[config.mk]
export PLATFORM = ihp-sg13g2
export DESIGN_NAME = booth_mul_arbiter
export DESIGN_NICKNAME = d
export VERILOG_FILES = /design/src/rtl/booth_mul_arbiter.sv
export SDC_FILE = /design/constraint.sdc
export NUM_CORES = 1
export LEC_CHECK = 0
export ABC_AREA = 1
export BUFFER_PORTS_ARGS = -buffer_cell sg13g2_buf_2
export CAP_MARGIN = 20
export CORE_MARGIN = 20
export CORE_UTILIZATION = 50
export DETAILED_ROUTE_END_ITERATION = 8
export GPL_TIMING_DRIVEN = 0
export PLACE_DENSITY = 0.8
export SKIP_LAST_GASP = 1
export SYNTH_ARGS = -nofsm -noshare
export SYNTH_HDL_FRONTEND = slang
export SYNTH_SLANG_ARGS = --single-unit
[constraint.sdc]
create_clock -name clk -period 1.14 [get_ports clk]
set_input_delay 0.057 -clock clk [delete_from_list [all_inputs] [get_ports clk]]
set_output_delay 0.057 -clock clk [all_outputs]
set_load 0.02 [all_outputs]
[src/rtl/booth_mul_arbiter.sv]
// Two-port round-robin front end for a shared sequential Booth multiplier.
// One request is accepted at a time, launched with a single start strobe,
// and its product is returned on the granted port. A cycle counter aborts
// an operation whose multiplier never finishes, returning zero and
// raising a sticky timeout flag.
//
// state     | meaning
// ----------+-----------------------------------------------------------
// S_IDLE    | waiting for a request; ready offered to the arbitration winner
// S_LAUNCH  | operands latched, mul_start asserted for this single cycle
// S_WAIT_BUSY | waiting for the multiplier to raise busy
// S_RUN     | multiplier computing; product captured when busy drops
// S_DONE    | response pulse on the granted port
module booth_mul_arbiter #(
   parameter int TIMEOUT = 31
) (
   input  logic        clk,
   input  logic        rst_n,
   input  logic        req0_valid,
   input  logic [7:0]  req0_a,
   input  logic [7:0]  req0_b,
   output logic        req0_ready,
   input  logic        req1_valid,
   input  logic [7:0]  req1_a,
   input  logic [7:0]  req1_b,
   output logic        req1_ready,
   output logic        rsp0_valid,
   output logic [15:0] rsp0_result,
   output logic        rsp1_valid,
   output logic [15:0] rsp1_result,
   output logic        mul_start,
   output logic [7:0]  mul_num1,
   output logic [7:0]  mul_num2,
   input  logic [15:0] mul_result,
   input  logic        mul_busy,
   output logic        timeout_err
);

   localparam int CW = (TIMEOUT < 2) ? 1 : $clog2(TIMEOUT + 1);
   localparam logic [CW-1:0] CNT_MAX = CW'(TIMEOUT);

   typedef enum logic [2:0] {
      S_IDLE,
      S_LAUNCH,
      S_WAIT_BUSY,
      S_RUN,
      S_DONE
   } state_t;

   state_t        state_q, state_d;
   logic          last_grant_q, last_grant_d;
   logic          port_q, port_d;
   logic [7:0]    a_q, a_d;
   logic [7:0]    b_q, b_d;
   logic [CW-1:0] cnt_q, cnt_d;
   logic          mul_start_q, mul_start_d;
   logic          rsp0_valid_q, rsp0_valid_d;
   logic          rsp1_valid_q, rsp1_valid_d;
   logic [15:0]   rsp0_result_q, rsp0_result_d;
   logic [15:0]   rsp1_result_q, rsp1_result_d;
   logic          err_q, err_d;

   logic          grant0, grant1;
   logic          hs0, hs1;
   logic          finish;
   logic [15:0]   finish_val;

   // Round-robin grant: a lone requester always wins; under contention the
   // port not served last wins. Ready is withheld while reset is asserted.
   always_comb begin
      grant0     = req0_valid & (~req1_valid | last_grant_q);
      grant1     = req1_valid & (~req0_valid | ~last_grant_q);
      req0_ready = rst_n & (state_q == S_IDLE) & grant0;
      req1_ready = rst_n & (state_q == S_IDLE) & grant1;
      hs0        = req0_valid & req0_ready;
      hs1        = req1_valid & req1_ready;
   end

   // Next-state and next-output computation for the sequencing FSM.
   always_comb begin
      state_d       = state_q;
      last_grant_d  = last_grant_q;
      port_d        = port_q;
      a_d           = a_q;
      b_d           = b_q;
      cnt_d         = cnt_q;
      mul_start_d   = 1'b0;
      rsp0_valid_d  = 1'b0;
      rsp1_valid_d  = 1'b0;
      rsp0_result_d = rsp0_result_q;
      rsp1_result_d = rsp1_result_q;
      err_d         = err_q;
      finish        = 1'b0;
      finish_val    = 16'h0000;

      unique case (state_q)
         S_IDLE: begin
            if (hs0) begin
               a_d          = req0_a;
               b_d          = req0_b;
               port_d       = 1'b0;
               last_grant_d = 1'b0;
            end else if (hs1) begin
               a_d          = req1_a;
               b_d          = req1_b;
               port_d       = 1'b1;
               last_grant_d = 1'b1;
            end
            if (hs0 || hs1) begin
               state_d     = S_LAUNCH;
               mul_start_d = 1'b1;
               cnt_d       = '0;
            end
         end
         S_LAUNCH: begin
            state_d = S_WAIT_BUSY;
         end
         S_WAIT_BUSY: begin
            if (cnt_q == CNT_MAX) begin
               finish = 1'b1;
               err_d  = 1'b1;
            end else begin
               cnt_d = cnt_q + CW'(1);
               if (mul_busy) begin
                  state_d = S_RUN;
               end
            end
         end
         S_RUN: begin
            // A finished product wins over a timeout landing on the same cycle.
            if (!mul_busy) begin
               finish     = 1'b1;
               finish_val = mul_result;
            end else if (cnt_q == CNT_MAX) begin
               finish = 1'b1;
               err_d  = 1'b1;
            end else begin
               cnt_d = cnt_q + CW'(1);
            end
         end
         S_DONE: begin
            state_d = S_IDLE;
         end
         default: begin
            state_d = S_IDLE;
         end
      endcase

      if (finish) begin
         state_d = S_DONE;
         if (port_q) begin
            rsp1_valid_d  = 1'b1;
            rsp1_result_d = finish_val;
         end else begin
            rsp0_valid_d  = 1'b1;
            rsp0_result_d = finish_val;
         end
      end
   end

   // State and registered outputs; synchronous active-low reset.
   always_ff @(posedge clk) begin
      if (!rst_n) begin
         state_q       <= S_IDLE;
         last_grant_q  <= 1'b1;
         port_q        <= 1'b0;
         a_q           <= 8'h00;
         b_q           <= 8'h00;
         cnt_q         <= '0;
         mul_start_q   <= 1'b0;
         rsp0_valid_q  <= 1'b0;
         rsp1_valid_q  <= 1'b0;
         rsp0_result_q <= 16'h0000;
         rsp1_result_q <= 16'h0000;
         err_q         <= 1'b0;
      end else begin
         state_q       <= state_d;
         last_grant_q  <= last_grant_d;
         port_q        <= port_d;
         a_q           <= a_d;
         b_q           <= b_d;
         cnt_q         <= cnt_d;
         mul_start_q   <= mul_start_d;
         rsp0_valid_q  <= rsp0_valid_d;
         rsp1_valid_q  <= rsp1_valid_d;
         rsp0_result_q <= rsp0_result_d;
         rsp1_result_q <= rsp1_result_d;
         err_q         <= err_d;
      end
   end

   assign mul_start   = mul_start_q;
   assign mul_num1    = a_q;
   assign mul_num2    = b_q;
   assign rsp0_valid  = rsp0_valid_q;
   assign rsp1_valid  = rsp1_valid_q;
   assign rsp0_result = rsp0_result_q;
   assign rsp1_result = rsp1_result_q;
   assign timeout_err = err_q;

endmodule

Yosys cells after proc, flatten, opt, wreduce, memory -nomap -nowiden

Index checks and enable logic that the tools add are counted.

Bits in latches: 0
Memory bits (writable): 0
Input bits: 53
Output and inout port bits: 54
ROM bits: 0
Register bits after elaboration: 62
Memories: 0
Word-level logic and storage cells: 82

Shifts and indexed selects: 0
$lt $le $gt $ge: 0
$mul: 0
Eq/ne operators: 12
Mux-type cells: 26
Divide/modulo/power cells: 0
Bitwise gates (word level): 15
Add/subtract/negate cells: 1
Reductions and logical operators: 15

Operator list:

| operator            | count |
|---|---|
| $mux 16             | 2 |
| $mux 8              | 4 |
| $mux 5              | 3 |
| $pmux 5 s3          | 1 |
| $mux 3              | 4 |
| $pmux 3 s4          | 1 |
| $reduce_and 2->1    | 6 |
| $mux 1              | 9 |
| $ne 2x2->1 const B  | 4 |
| $reduce_and 4->1    | 2 |
| $and 1x1->1         | 7 |
| $eq 3x2->1 const B  | 2 |
| $ne 3x3->1 const B  | 2 |
| $not 1->1           | 6 |
| $add 5x1->5 const B | 1 |
| $eq 5x5->1 const B  | 1 |
| $pmux 1 s2          | 2 |
| $reduce_bool 2->1   | 2 |
| $eq 3x1->1 const B  | 1 |
| $logic_not 3->1     | 1 |
| $ne 3x2->1 const B  | 1 |
| $reduce_and 3->1    | 1 |
| $reduce_bool 3->1   | 1 |
| $ne 2x1->1 const B  | 1 |
| 3 further kinds     | 4 |

Logic depth before layout (Yosys ltp)

Gate-level depths: netlist of the first run.

Word-level depth: 9
Gate-level depth with buffers: 9
Mapped depth without buffers: 8

Least setup slack after synthesis of the first run

Ideal clock, no wire load.

Path kind: flip-flop to flip-flop
Start: register cnt_q[0]
End: register rsp0_result_q[12], in the netlist rsp0_result[12]
Setup time: 0.123 ns
Required time: 1.017 ns
Setup slack: 0.144 ns
Path buffers: 1
Arrival: 0.873 ns
Period minus slack after synthesis: 0.996 ns
Stages on the path, launching flop included: 9
Cell sequence: dfrbpq_1 nand2_2 nor3_2 nand3_1 nand2_2 nand2_2 buf_8 nand2_2 a21oi_2

Word-level cells in the longest chain between the ends: 5

RTL lines:

| item                                  | line     | source |
|---|---|---|
| start: declaration                    | 55       | `logic [CW-1:0] cnt_q, cnt_d;` |
| start signal: assignment              | 182      | `cnt_q <= cnt_d;` |
| $eq 5x5->1 (*)                        | 119, 134 |  |
| $mux 1 (*)                            | 119, 134 |  |
| $mux 1                                | 131      | `if (!mul_busy) begin` |
| $pmux 1 s2 (*)                        | 96       | `unique case (state_q)` |
| $reduce_and 2->1 (no source line) (*) | -        |  |
| end signal: assignment                | 186      | `rsp0_result_q <= rsp0_result_d;` |
| end: declaration                      | 59       | `logic [15:0] rsp0_result_q, rsp0_result_d;` |

Every way passes the cells marked *; elsewhere a longest branch is shown, timed or not.
A chain may end at the register's enable or synchronous reset.

Worst setup path in the final report of the first run

Start: register state_q[2]
End: register a_q[1], in the netlist mul_num1[1]

Word-level cells in the longest chain between the ends: 6
Elaborated cells on any way between the ends: 9
Those cells by class: mux (1); bitwise (5); reduce/logical (3)

RTL lines:

| item                               | line       | source |
|---|---|---|
| start: declaration                 | 50         | `state_t state_q, state_d;` |
| start signal: assignment           | 177        | `state_q <= state_d;` |
| $logic_not 3->1 (*)                | 73, 74, 96 |  |
| $and 1x1->1                        | 73, 74     |  |
| $and 1x1->1 (on tied branches)     | 73, 74     |  |
| $and 1x1->1 (on tied branches)     | 75, 76     |  |
| $reduce_bool 2->1 (no source line) | -          |  |
| $reduce_and 2->1 (no source line)  | -          |  |
| end signal: assignment             | 167        | `a_q <= 8'h00;` |
| end signal: assignment             | 180        | `a_q <= a_d;` |
| end: declaration                   | 53         | `logic [7:0] a_q, a_d;` |

Marked as above.

==> results.json, run 1 <==
{
  "status": "finished, violations left",
  "violations": "fanout limit, setup timing",
  "synth_largest_area_cell": "dfrbpq_1",
  "clk_latency_ps": 330,
  "clockPowerShare": 0.238,
  "antenna_found_initial": 0,
  "setup_violations": 26,
  "cts_tree": "done",
  "dpl.cell_count": 514,
  "area_delta_synth_final_pct": 66.1,
  "multi_input_area_um2": 2120,
  "rsz0062_at_grt": "true",
  "hpwl_mm": 10.0,
  "final_core_util": 0.865,
  "drc_errors": 0,
  "cts_inserted_buffers": 17,
  "yosysUniqueCellTypes": 24,
  "grt_pass1_vias": 3369,
  "end_kind": "flop",
  "globalRouteTotalUtil": 0.101,
  "fin_ws_ps": -107,
  "tightest_slew_ps": 251,
  "h-tree-depth": 4,
  "crit_arrival_ps": 1440,
  "ys_top_cells_by_area": "dfrbpq_1, nand3_1, nand2b_1, nand2_2, a21oi_2",
  "p_switching_w": 0.00169,
  "wl_per_cell_um": 27.5,
  "fp.dieH_um": 146,
  "finalMaxSlewViolations": 0,
  "p_leak_nw": 197,
  "cts_root_buffer": "buf_4",
  "synthFlopType": "dfrbpq_1",
  "synthCells": 330,
  "grt_overflow_total": 0,
  "yosysWarnings": 1,
  "ir_drop_uv": 15300,
  "ys_seq_area_frac": 0.541,
  "core-area_um2": 10800,
  "crit_path_max_fanout": 8,
  "start_util": 0.521,
  "swShare": 0.241,
  "synth_top_area_frac": 0.541,
  "via_per_inst": 5.60,
  "port_buffers": 106,
  "power_frac_seq": 0.486,
  "fillers": 326,
  "vias": 3533,
  "pre_cts_slack_ps": -356,
  "num_antenna_cells": 0,
  "clk_pin_slew_ps": 30,
  "period_share": 1.09,
  "cts.sinks": 62,
  "ant_nets": 0,
  "hp-class": "in2reg",
  "regArea_um2": 3040,
  "hold-worst-slack_ps": 40.4,
  "tapCellCount": 0,
  "ys_seq_elements": 62,
  "start_kind": "flop",
  "ioPinCount": 107,
  "required_ps": 1330,
  "drv_fanout": 1,
  "max_cap_violations": 0,
  "p_comb_frac": 0.276,
  "gp_congestion": 0.575,
  "drtIter0Drc": 332,
  "grt_max_degree": 17,
  "worst_clock_skew_ps": 4.79,
  "syn_area_um2": 5610,
  "max_slew_margin": 0.900,
  "finalWirelength_mm": 17.3,
  "die_w_um": 146,
  "critical_path_class": "reg2reg",
  "row_count": 27,
  "grt_pass1_wl_mm": 23.5,
  "avgSynthCellArea_um2": 17.0,
  "cts_buffer_depth": 2,
  "drive_gt1_frac": 0.371,
  "powerDensity_nw_per_um2": 756,
  "finalCriticalPeriod_ps": 1250,
  "hold_viol": 0,
  "nets": 684,
  "final_cell_count_no_fill": 631,
  "clock.fmax_mhz": 802,
  "intPower_w": 0.00535,
  "drtPass1Iterations": 5,
  "die-area_um2": 21300
}
[kinds of logic after synthesis]
logic type | share of synthesized area
AO/OA/AOI/OAI | 0.122
AND/OR/NAND/NOR | 0.249
other | 0.00129
buffers and inverters | 0.0866
flip-flops | 0.541
[critical path, stage by stage, from the launching register on]
cell and delay (ps):
dfrbpq_2 200, nor2_2 70, buf_1 80, nand2_2 60, nor2b_2 80, buf_1 90
o21ai_1 50, buf_4 110, inv_8 40, buf_16 70, buf_16 70, nand3_1 110
o21ai_1 80
[Yosys cell counts, types with 5 or more instances]
library cell / instances
buf_8: 8
inv_2: 6
o21ai_1: 19
a21oi_2: 18
buf_4: 5
nand3_1: 53
dfrbpq_1: 62
nand2b_1: 32
a21oi_1: 25
nor2_1: 10
nand2_2: 25
inv_1: 25
nand2_1: 25
[layout by cell type, fill, tap and decap left out]
| cell type | synthesis | routed |
|---|---|---|
| buf_2 | 3 | 120 |
| tiehi | 1 | 62 |
| dfrbpq_1 | 62 | 58 |
| nand3_1 | 53 | 53 |
| dlygate4sd3_1 | 0 | 47 |
| buf_1 | 1 | 39 |
| nand2b_1 | 32 | 32 |
| buf_8 | 8 | 30 |
| inv_1 | 25 | 27 |
| nand2_2 | 25 | 27 |
| nand2_1 | 25 | 23 |
| a21oi_2 | 18 | 23 |
| a21oi_1 | 25 | 20 |
| o21ai_1 | 19 | 19 |
| buf_16 | 0 | 12 |
| nor2_1 | 10 | 10 |
| buf_4 | 5 | 7 |
| inv_2 | 6 | 4 |
| dfrbpq_2 | 0 | 4 |
| nor3_1 | 3 | 3 |
| nor2_2 | 2 | 2 |
| inv_4 | 1 | 2 |
| a21o_1 | 2 | 2 |
| nor2b_1 | 1 | 1 |
| nor2b_2 | 1 | 1 |
| inv_8 | 0 | 1 |
| nor3_2 | 1 | 1 |
| nand4_1 | 1 | 1 |
[registers in the layout, indices dropped and copies added, names as in the netlist]
register,cells
rsp1_valid,1
mul_num1,8
rsp0_valid,1
state_q,3
port_q,1
timeout_err,1
rsp1_result,16
rsp0_result,16
cnt_q,5
mul_start,1
mul_num2,8
last_grant_q,1
[area by class of cell]
type                            instances  share of cell area
Buffer                                 16              0.0403
Tie cell                               62              0.0483
Sequential cell                        62               0.327
Timing Repair Buffer                  222               0.292
Clock buffer                           17              0.0421
Multi-Input combinational cell        218               0.227
Inverter                               32              0.0220
Clock inverter                          2             0.00117
[power groups by stage]
stage	sequential (W)	combinational, W	clock, W
after floorplan	0.00353	0.000606	0
after global placement	0.00343	0.00107	0
after detailed placement	0.00344	0.00113	0
after CTS	0.00340	0.00155	0.00169
after global routing	0.00344	0.00209	0.00178
final	0.00343	0.00194	0.00168
[stage by stage]
step                setup TNS, ps  cell area (µm²)  power (W)
floorplan                       0             6050    0.00414
global placement                0             7020    0.00450
detailed placement          -8150             7140    0.00457
CTS                          -962             8720    0.00664
global route                -4390             9320    0.00732
finish                      -1480             9320    0.00704
[metal layers]
metal / up-vias / wire length, µm / track usage
Metal4: 4 / 1400 / 0.00779
Metal5: - / 10 / 0
Metal3: 223 / 6790 / 0.143
Metal1: 1679 / - / -
Metal2: 1627 / 9150 / 0.269
[repair_timing]
item	4_1_cts	5_1_grt
pin swaps	8	33
gates resized for setup	25	68
hold buffers	47	0
setup buffers	41	22
setup endpoints to repair	49	59
hold endpoints to repair	52	0
[path summary, 6_finish.rpt]
path	from	endpoint	slack, ps	depth (start not counted)
hold / removal	req1_b[7]	mul_num2[7]$_SDFFE_PN0P_	40	4
hold reg to reg	cnt_q[2]$_SDFFE_PN0P_	cnt_q[2]$_SDFFE_PN0P_	290	2
setup reg to reg	state_q[2]$_SDFFE_PN0P_	mul_num1[1]$_SDFFE_PN0P_	-110	12
setup / recovery	state_q[2]$_SDFFE_PN0P_	mul_num1[1]$_SDFFE_PN0P_	-110	12
(Power assumes the default switching activity.)
==> run 2, diff against run 1 <==
--- a/config.mk
+++ b/config.mk
@@ -5,14 +5,13 @@
 export SDC_FILE = /design/constraint.sdc
 export NUM_CORES = 1
 export LEC_CHECK = 0
-export ABC_AREA = 1
 export BUFFER_PORTS_ARGS = -buffer_cell sg13g2_buf_2
 export CAP_MARGIN = 20
 export CORE_MARGIN = 20
 export CORE_UTILIZATION = 50
 export DETAILED_ROUTE_END_ITERATION = 8
 export GPL_TIMING_DRIVEN = 0
-export PLACE_DENSITY = 0.8
+export PLACE_DENSITY = 0.81
 export SKIP_LAST_GASP = 1
 export SYNTH_ARGS = -nofsm -noshare
 export SYNTH_HDL_FRONTEND = slang
==> run 2 against run 1 <==
Net effect:
- the flow finishes with violations (fanout limit)
- clock power is essentially flat
- critical path depth fell by 5
- core utilization fell by 6.0 points
- final cell count shrank 13%
- sequential share of layout area up 4.5 points
- count of clock-buffer cells in the layout is the same
- via count shrank 21%
- largest power group unchanged
==> results.json, run 2 <==
{
  "status": "finished, violations left",
  "violations": "fanout limit",
  "fillers": 374,
  "ir_drop_uv": 6440,
  "yosysWarnings": 1,
  "fp.dieH_um": 144,
  "dpl-instance-area_um2": 6870,
  "period_share": 0.987,
  "die-area_um2": 20700,
  "cts.sinks": 62,
  "nets": 601,
  "num_antenna_cells": 0,
  "synth_top_area_frac": 0.562,
  "row_count": 26,
  "metal4_usage": 0.00274,
  "cts_buffer_depth": 2,
  "fin_ws_ps": 15.4,
  "synthTopCellsByCount": "dfrbpq_1, inv_1, nand2_1, o21ai_1, mux2_1",
  "tapCellCount": 0,
  "drc_errors": 0,
  "tns_ps": 0,
  "powerDensity_nw_per_um2": 660,
  "crit_arrival_ps": 1070,
  "finalWirelength_mm": 13.5,
  "ys_top_cells_by_area": "dfrbpq_1, mux2_1, o21ai_1, nand2_1, inv_1",
  "core-area_um2": 10200,
  "clock.fmax_mhz": 889,
  "start_util": 0.530,
  "critical_path_class": "reg2out",
  "ant_nets": 0,
  "drtIter0Drc": 137,
  "clk_pin_slew_ps": 30,
  "final_core_util": 0.805,
  "cts_inserted_buffers": 17,
  "finalMaxSlewViolations": 0,
  "avgSynthCellArea_um2": 18.3,
  "hp-class": "in2reg",
  "slowest_delay_ps": 200,
  "grt_busiest_layer": "Metal2",
  "grt_pass1_vias": 2818,
  "yosysUniqueCellTypes": 29,
  "max_cap_violations": 0,
  "regArea_um2": 3050,
  "p_leak_nw": 200,
  "crit_chain": "nor2_2 > nand4_1 > buf_4 > buf_16 > buf_16 > inv_8 > buf_16",
  "synthCells": 295,
  "grt_max_degree": 17,
  "wl_per_cell_um": 24.7,
  "via_per_inst": 5.12,
  "slowest_stage": "dfrbpq_2",
  "pre_cts_slack_ps": -317,
  "ioPinCount": 107,
  "antenna_found_initial": 0,
  "die_w_um": 144,
  "ys_seq_elements": 62,
  "crit_path_max_fanout": 7,
  "synth_largest_area_cell": "dfrbpq_1",
  "grt_pass1_wl_mm": 19.4,
  "hpwl_mm": 9.32,
  "cts_tree": "done",
  "port_buffers": 105,
  "final_common_cell": "buf_2",
  "gp_congestion": 0.568,
  "drtPass1Iterations": 4,
  "synthFlopType": "dfrbpq_1",
  "grt_use_metal3": 0.128,
  "tightest_slew_ps": 289,
  "drv_fanout": 1,
  "metal2_usage": 0.232,
  "fin_area_um2": 8200,
  "required_ps": 1080,
  "finalCriticalPeriod_ps": 1120,
  "syn_area_um2": 5410,
  "rsz0062_at_grt": "true",
  "critPathMostFrequentCell": "buf_16",
  "max_slew_margin": 0.885,
  "clk_latency_ps": 330,
  "final_cell_mix": "buf_2, tiehi, dfrbpq_1",
  "globalRouteTotalUtil": 0.0876,
  "vias": 2808,
  "multi_input_area_um2": 1900,
  "synth.most_common_cell": "dfrbpq_1",
  "hold_viol": 0,
  "area_delta_synth_final_pct": 51.8,
  "worst_clock_skew_ps": 5.90,
  "setup_violations": 0,
  "ys_seq_area_frac": 0.562,
  "start_kind": "flop",
  "end_kind": "output pin",
  "h-tree-depth": 4,
  "grt_overflow_total": 0,
  "drive_gt1_frac": 0.303,
  "cts_root_buffer": "buf_4"
}
==> run 2: cell count changes in the layout (fill, tap and decap cells not counted), moves of 13 or more <==
cell,previous run,this run
dlygate4sd3_1,47,32
mux2_1,0,31
o21ai_1,19,39
nand3_1,53,3
a21oi_2,23,1
and2_1,0,18
nand2_1,23,37
nand2_2,27,2
nand2b_1,32,7
inv_1,27,40
==> run 2: path summary, 6_finish.rpt <==
path / depth (start not counted) / slack (ps) / startpoint / to
worst max register to register: 8 / 20 / state_q[0]$_SDFFE_PP0P_ / mul_num1[6]$_SDFFE_PN0P_
worst min-delay path: 3 / 10 / req1_b[0] / mul_num2[0]$_SDFFE_PN0P_
worst min register to register: 2 / 290 / timeout_err$_SDFFE_PN0P_ / timeout_err$_SDFFE_PN0P_
worst max-delay path: 7 / 20 / state_q[0]$_SDFFE_PP0P_ / req0_ready
==> run 2: power breakdown <==
part / total, W / switching (W) / internal (W)
Clock: 0.00166 / 0.000603 / 0.00106
Sequential: 0.00311 / 0.0000376 / 0.00307
Combinational: 0.000645 / 0.000278 / 0.000367
==> run 2: metal layers <==
layer   wire length [µm]  share of wire
Metal2              7340           0.54
Metal5                 0              0
Metal4               562          0.042
Metal3              5630           0.42
==> run 2: final cells by class <==
class,count,share of cell area
plain buffers,14,0.0338
tie cells,62,0.0549
clock buffers,17,0.0478
flip-flops and latches,62,0.372
multi-input cells,177,0.232
clock inverters,2,0.00133
repair buffers,174,0.230
inverters,40,0.0283
==> run 2: cells by family (layout without fill, tap and decap cells) <==
family | Yosys count | in the layout | share of synthesized area
AO/OA/AOI/OAI | 50 | 50 | 0.0859
flip-flops | 62 | 62 | 0.562
multiplexers | 31 | 31 | 0.104
AND/OR/NAND/NOR | 96 | 96 | 0.158
other | 1 | 62 | 0.00134
buffers and inverters | 55 | 247 | 0.0890
==> run 2: worst max-delay path: cells and delay by family (launching register included) <==
family	cells	cell delay, ps
buffers and inverters	5	350
DFF	1	200
and+or+nand+nor	2	190
==> run 2: metrics by stage <==
step | std cells | hold WS [ps] | power (W)
floorplan | 356 | 153 | 0.00343
global placement | 461 | 223 | 0.00360
detailed placement | 471 | 228 | 0.00363
CTS | 534 | 0.392 | 0.00539
global route | 548 | 0.0441 | 0.00558
finish | 548 | 12.9 | 0.00542
==> run 2: repair_timing <==
action                     in CTS  in global routing
setup endpoints to repair      43                 44
setup buffers                  16                 11
cloned                          0                  0
gates resized for setup        27                 16
pin swaps                       5                  9
hold buffers                   29                  4
hold endpoints to repair       41                  4
==> run 3, diff against run 2 <==
--- a/config.mk
+++ b/config.mk
@@ -11,6 +11,7 @@
 export CORE_UTILIZATION = 50
 export DETAILED_ROUTE_END_ITERATION = 8
 export GPL_TIMING_DRIVEN = 0
+export HOLD_SLACK_MARGIN = 0.05
 export PLACE_DENSITY = 0.81
 export SKIP_LAST_GASP = 1
 export SYNTH_ARGS = -nofsm -noshare
==> constraint.sdc (replaced) <==
create_clock -name clk -period 1.14 [get_ports clk]
set_input_delay 0.057 -clock clk [delete_from_list [all_inputs] [get_ports clk]]
set_output_delay 0.057 -clock clk [all_outputs]
set_load 0.1 [all_outputs]
==> run 3 against run 2 <==
Net effect:
- final area increased by 3.8%
- critical path depth increased by 1
- first-iteration DRC count rose by 4.4%
- sequential power about the same
- die area did not move
- setup slack got worse by 44 ps
- the run ends with fanout limit, setup timing unresolved
- count of clock-buffer cells in the layout stayed put
- fmax shrank 3.8%
- highest routed layer unchanged
- combinational power grew 47%
- global-route usage increased by 1.1 points
==> results.json, run 3 (synthesis gave the netlist of run 2 again) <==
{
  "status": "finished, violations left",
  "violations": "fanout limit, setup timing",
  "nets": 617,
  "tapCellCount": 0,
  "drc_errors": 0,
  "vias": 2917,
  "ir_drop_uv": 17100,
  "finalMaxSlewViolations": 0,
  "port_buffers": 105,
  "area_delta_synth_final_pct": 57.6,
  "antenna_found_initial": 0,
  "metal4_usage": 0.00936,
  "grt_pass1_vias": 2974,
  "clk_latency_ps": 330,
  "powerDensity_nw_per_um2": 673,
  "p_leak_nw": 188,
  "setup_violations": 4,
  "hold-worst-slack_ps": 62.8,
  "finalCriticalPeriod_ps": 1170,
  "grt_overflow_total": 0,
  "drv_fanout": 1,
  "rr_endpoint": "mul_num1[6]$_SDFFE_PN0P_",
  "wl_metal2_mm": 8.37,
  "final_common_cell": "buf_2",
  "via_per_inst": 5.17,
  "regToRegSetupSlack_ps": -30,
  "drive_gt1_frac": 0.294,
  "regArea_um2": 3050,
  "max_slew_margin": 0.881,
  "start_util": 0.530,
  "final_cell_mix": "buf_2, tiehi, dfrbpq_1",
  "crit_path_max_fanout": 5,
  "tightest_slew_ps": 297,
  "ant_nets": 0,
  "row_count": 26,
  "num_antenna_cells": 0,
  "total_power_w": 0.00573,
  "cts_tree": "done",
  "ioPinCount": 107,
  "rr_worst_depth": 8,
  "drtPass1Iterations": 4,
  "wl_metal4_um": 819,
  "wl_per_cell_um": 26.6,
  "clock.fmax_mhz": 856,
  "worst_clock_skew_ps": 4.99,
  "globalRouteTotalUtil": 0.0989,
  "cts_root_buffer": "buf_4",
  "die-area_um2": 20700,
  "max_cap_violations": 0,
  "metal2_usage": 0.270,
  "cts_buffer_depth": 2,
  "cts_inserted_buffers": 17,
  "grt_max_degree": 17,
  "cts.sinks": 62,
  "grt_use_metal3": 0.134,
  "hpwl_mm": 8.96,
  "start_kind": "flop",
  "crit_start": "last_grant_q$_SDFFE_PN1P_",
  "wl_metal3_mm": 5.83,
  "hp-class": "in2reg",
  "period_share": 1.02,
  "crit_end": "mul_num1[6]$_SDFFE_PN0P_",
  "r2r_start": "last_grant_q$_SDFFE_PN1P_",
  "crit_arrival_ps": 1380,
  "gp_congestion": 0.580,
  "finalWirelength_mm": 15.0,
  "die_w_um": 144,
  "core-area_um2": 10200,
  "grt_pass1_wl_mm": 21.6,
  "rsz0062_at_grt": "true",
  "clk_pin_slew_ps": 30,
  "grt_busiest_layer": "Metal2",
  "fillers": 359,
  "end_kind": "flop",
  "drtIter0Drc": 143,
  "h-tree-depth": 4,
  "fin_ws_ps": -28.5,
  "required_ps": 1350,
  "fp.dieH_um": 144,
  "hold_viol": 0,
  "critical_path_class": "reg2reg",
  "multi_input_area_um2": 1890
}
==> run 3: cell count changes in the layout (fill, tap and decap cells not counted), sizes merged <==
| cell | before | now |
|---|---|---|
| buf | 173 | 170 |
| dlygate4sd2 | 0 | 1 |
| dlygate4sd3 | 32 | 50 |
==> run 3: what timing repair did <==
action	CTS	global route
pin swaps	7	6
setup buffers	12	11
hold buffers	51	0
setup endpoints to repair	38	35
endpoints found under the hold margin	51	0
gates resized for setup	34	9
==> run 3: worst min-delay path by stage <==
stage,start,end,slack [ps],depth (start not counted)
6_report,rst_n,state_q[1]$_SDFFE_PP0P_,60,4
5_1_grt,rst_n,state_q[1]$_SDFFE_PP0P_,60,4
3_3_place_gp,mul_result[9],rsp1_result[9]$_SDFFE_PN0P_,220,3
2_1_floorplan,mul_result[0],rsp0_result[0]$_SDFFE_PN0P_,150,2
3_5_place_dp,mul_result[4],rsp1_result[4]$_SDFFE_PN0P_,230,3
4_1_cts,rst_n,state_q[1]$_SDFFE_PP0P_,60,4
==> run 3: routing by layer <==
metal   vias to the layer above  part of all wire
Metal5                        -                 0
Metal4                        0             0.055
Metal3                      104              0.39
Metal2                     1328              0.56
Metal1                     1485                 -
==> run 3: metrics by stage <==
step	TNS (ps)	utilization	area (µm²)	setup WS [ps]	cells
after floorplan	0	-	5850	122	356
after global placement	-297	0.668	6800	-32.0	461
after detailed placement	-8400	0.675	6870	-301	471
after CTS	-59.2	0.822	8380	-35.2	553
after global routing	-589	0.836	8520	-83.7	564
final	-64.4	0.836	8520	-28.5	564
==> run 3: layout make-up <==
| cell class | count | share of cell area |
|---|---|---|
| flip-flops and latches | 62 | 0.358 |
| repair buffers | 189 | 0.258 |
| multi-input cells | 177 | 0.222 |
| tie cells | 62 | 0.0528 |
| clock buffers | 17 | 0.0460 |
| plain buffers | 15 | 0.0343 |
| inverters | 40 | 0.0273 |
| clock inverters | 2 | 0.00128 |
==> run 3: power by group <==
part | internal (W) | total, W | switching (W)
combinational | 0.000407 | 0.000945 | 0.000538
sequential | 0.00307 | 0.00311 | 0.0000374
clock | 0.00106 | 0.00168 | 0.000620
total | 0.00454 | 0.00573 | 0.00120
==> run 3: worst max-delay path: stages (launching register included) <==
cell      delay, ps
dfrbpq_2        180
nand2b_1         70
nand4_1         130
buf_4           120
buf_16           70
buf_16           70
buf_1           130
mux2_1          150
mux2_1          120
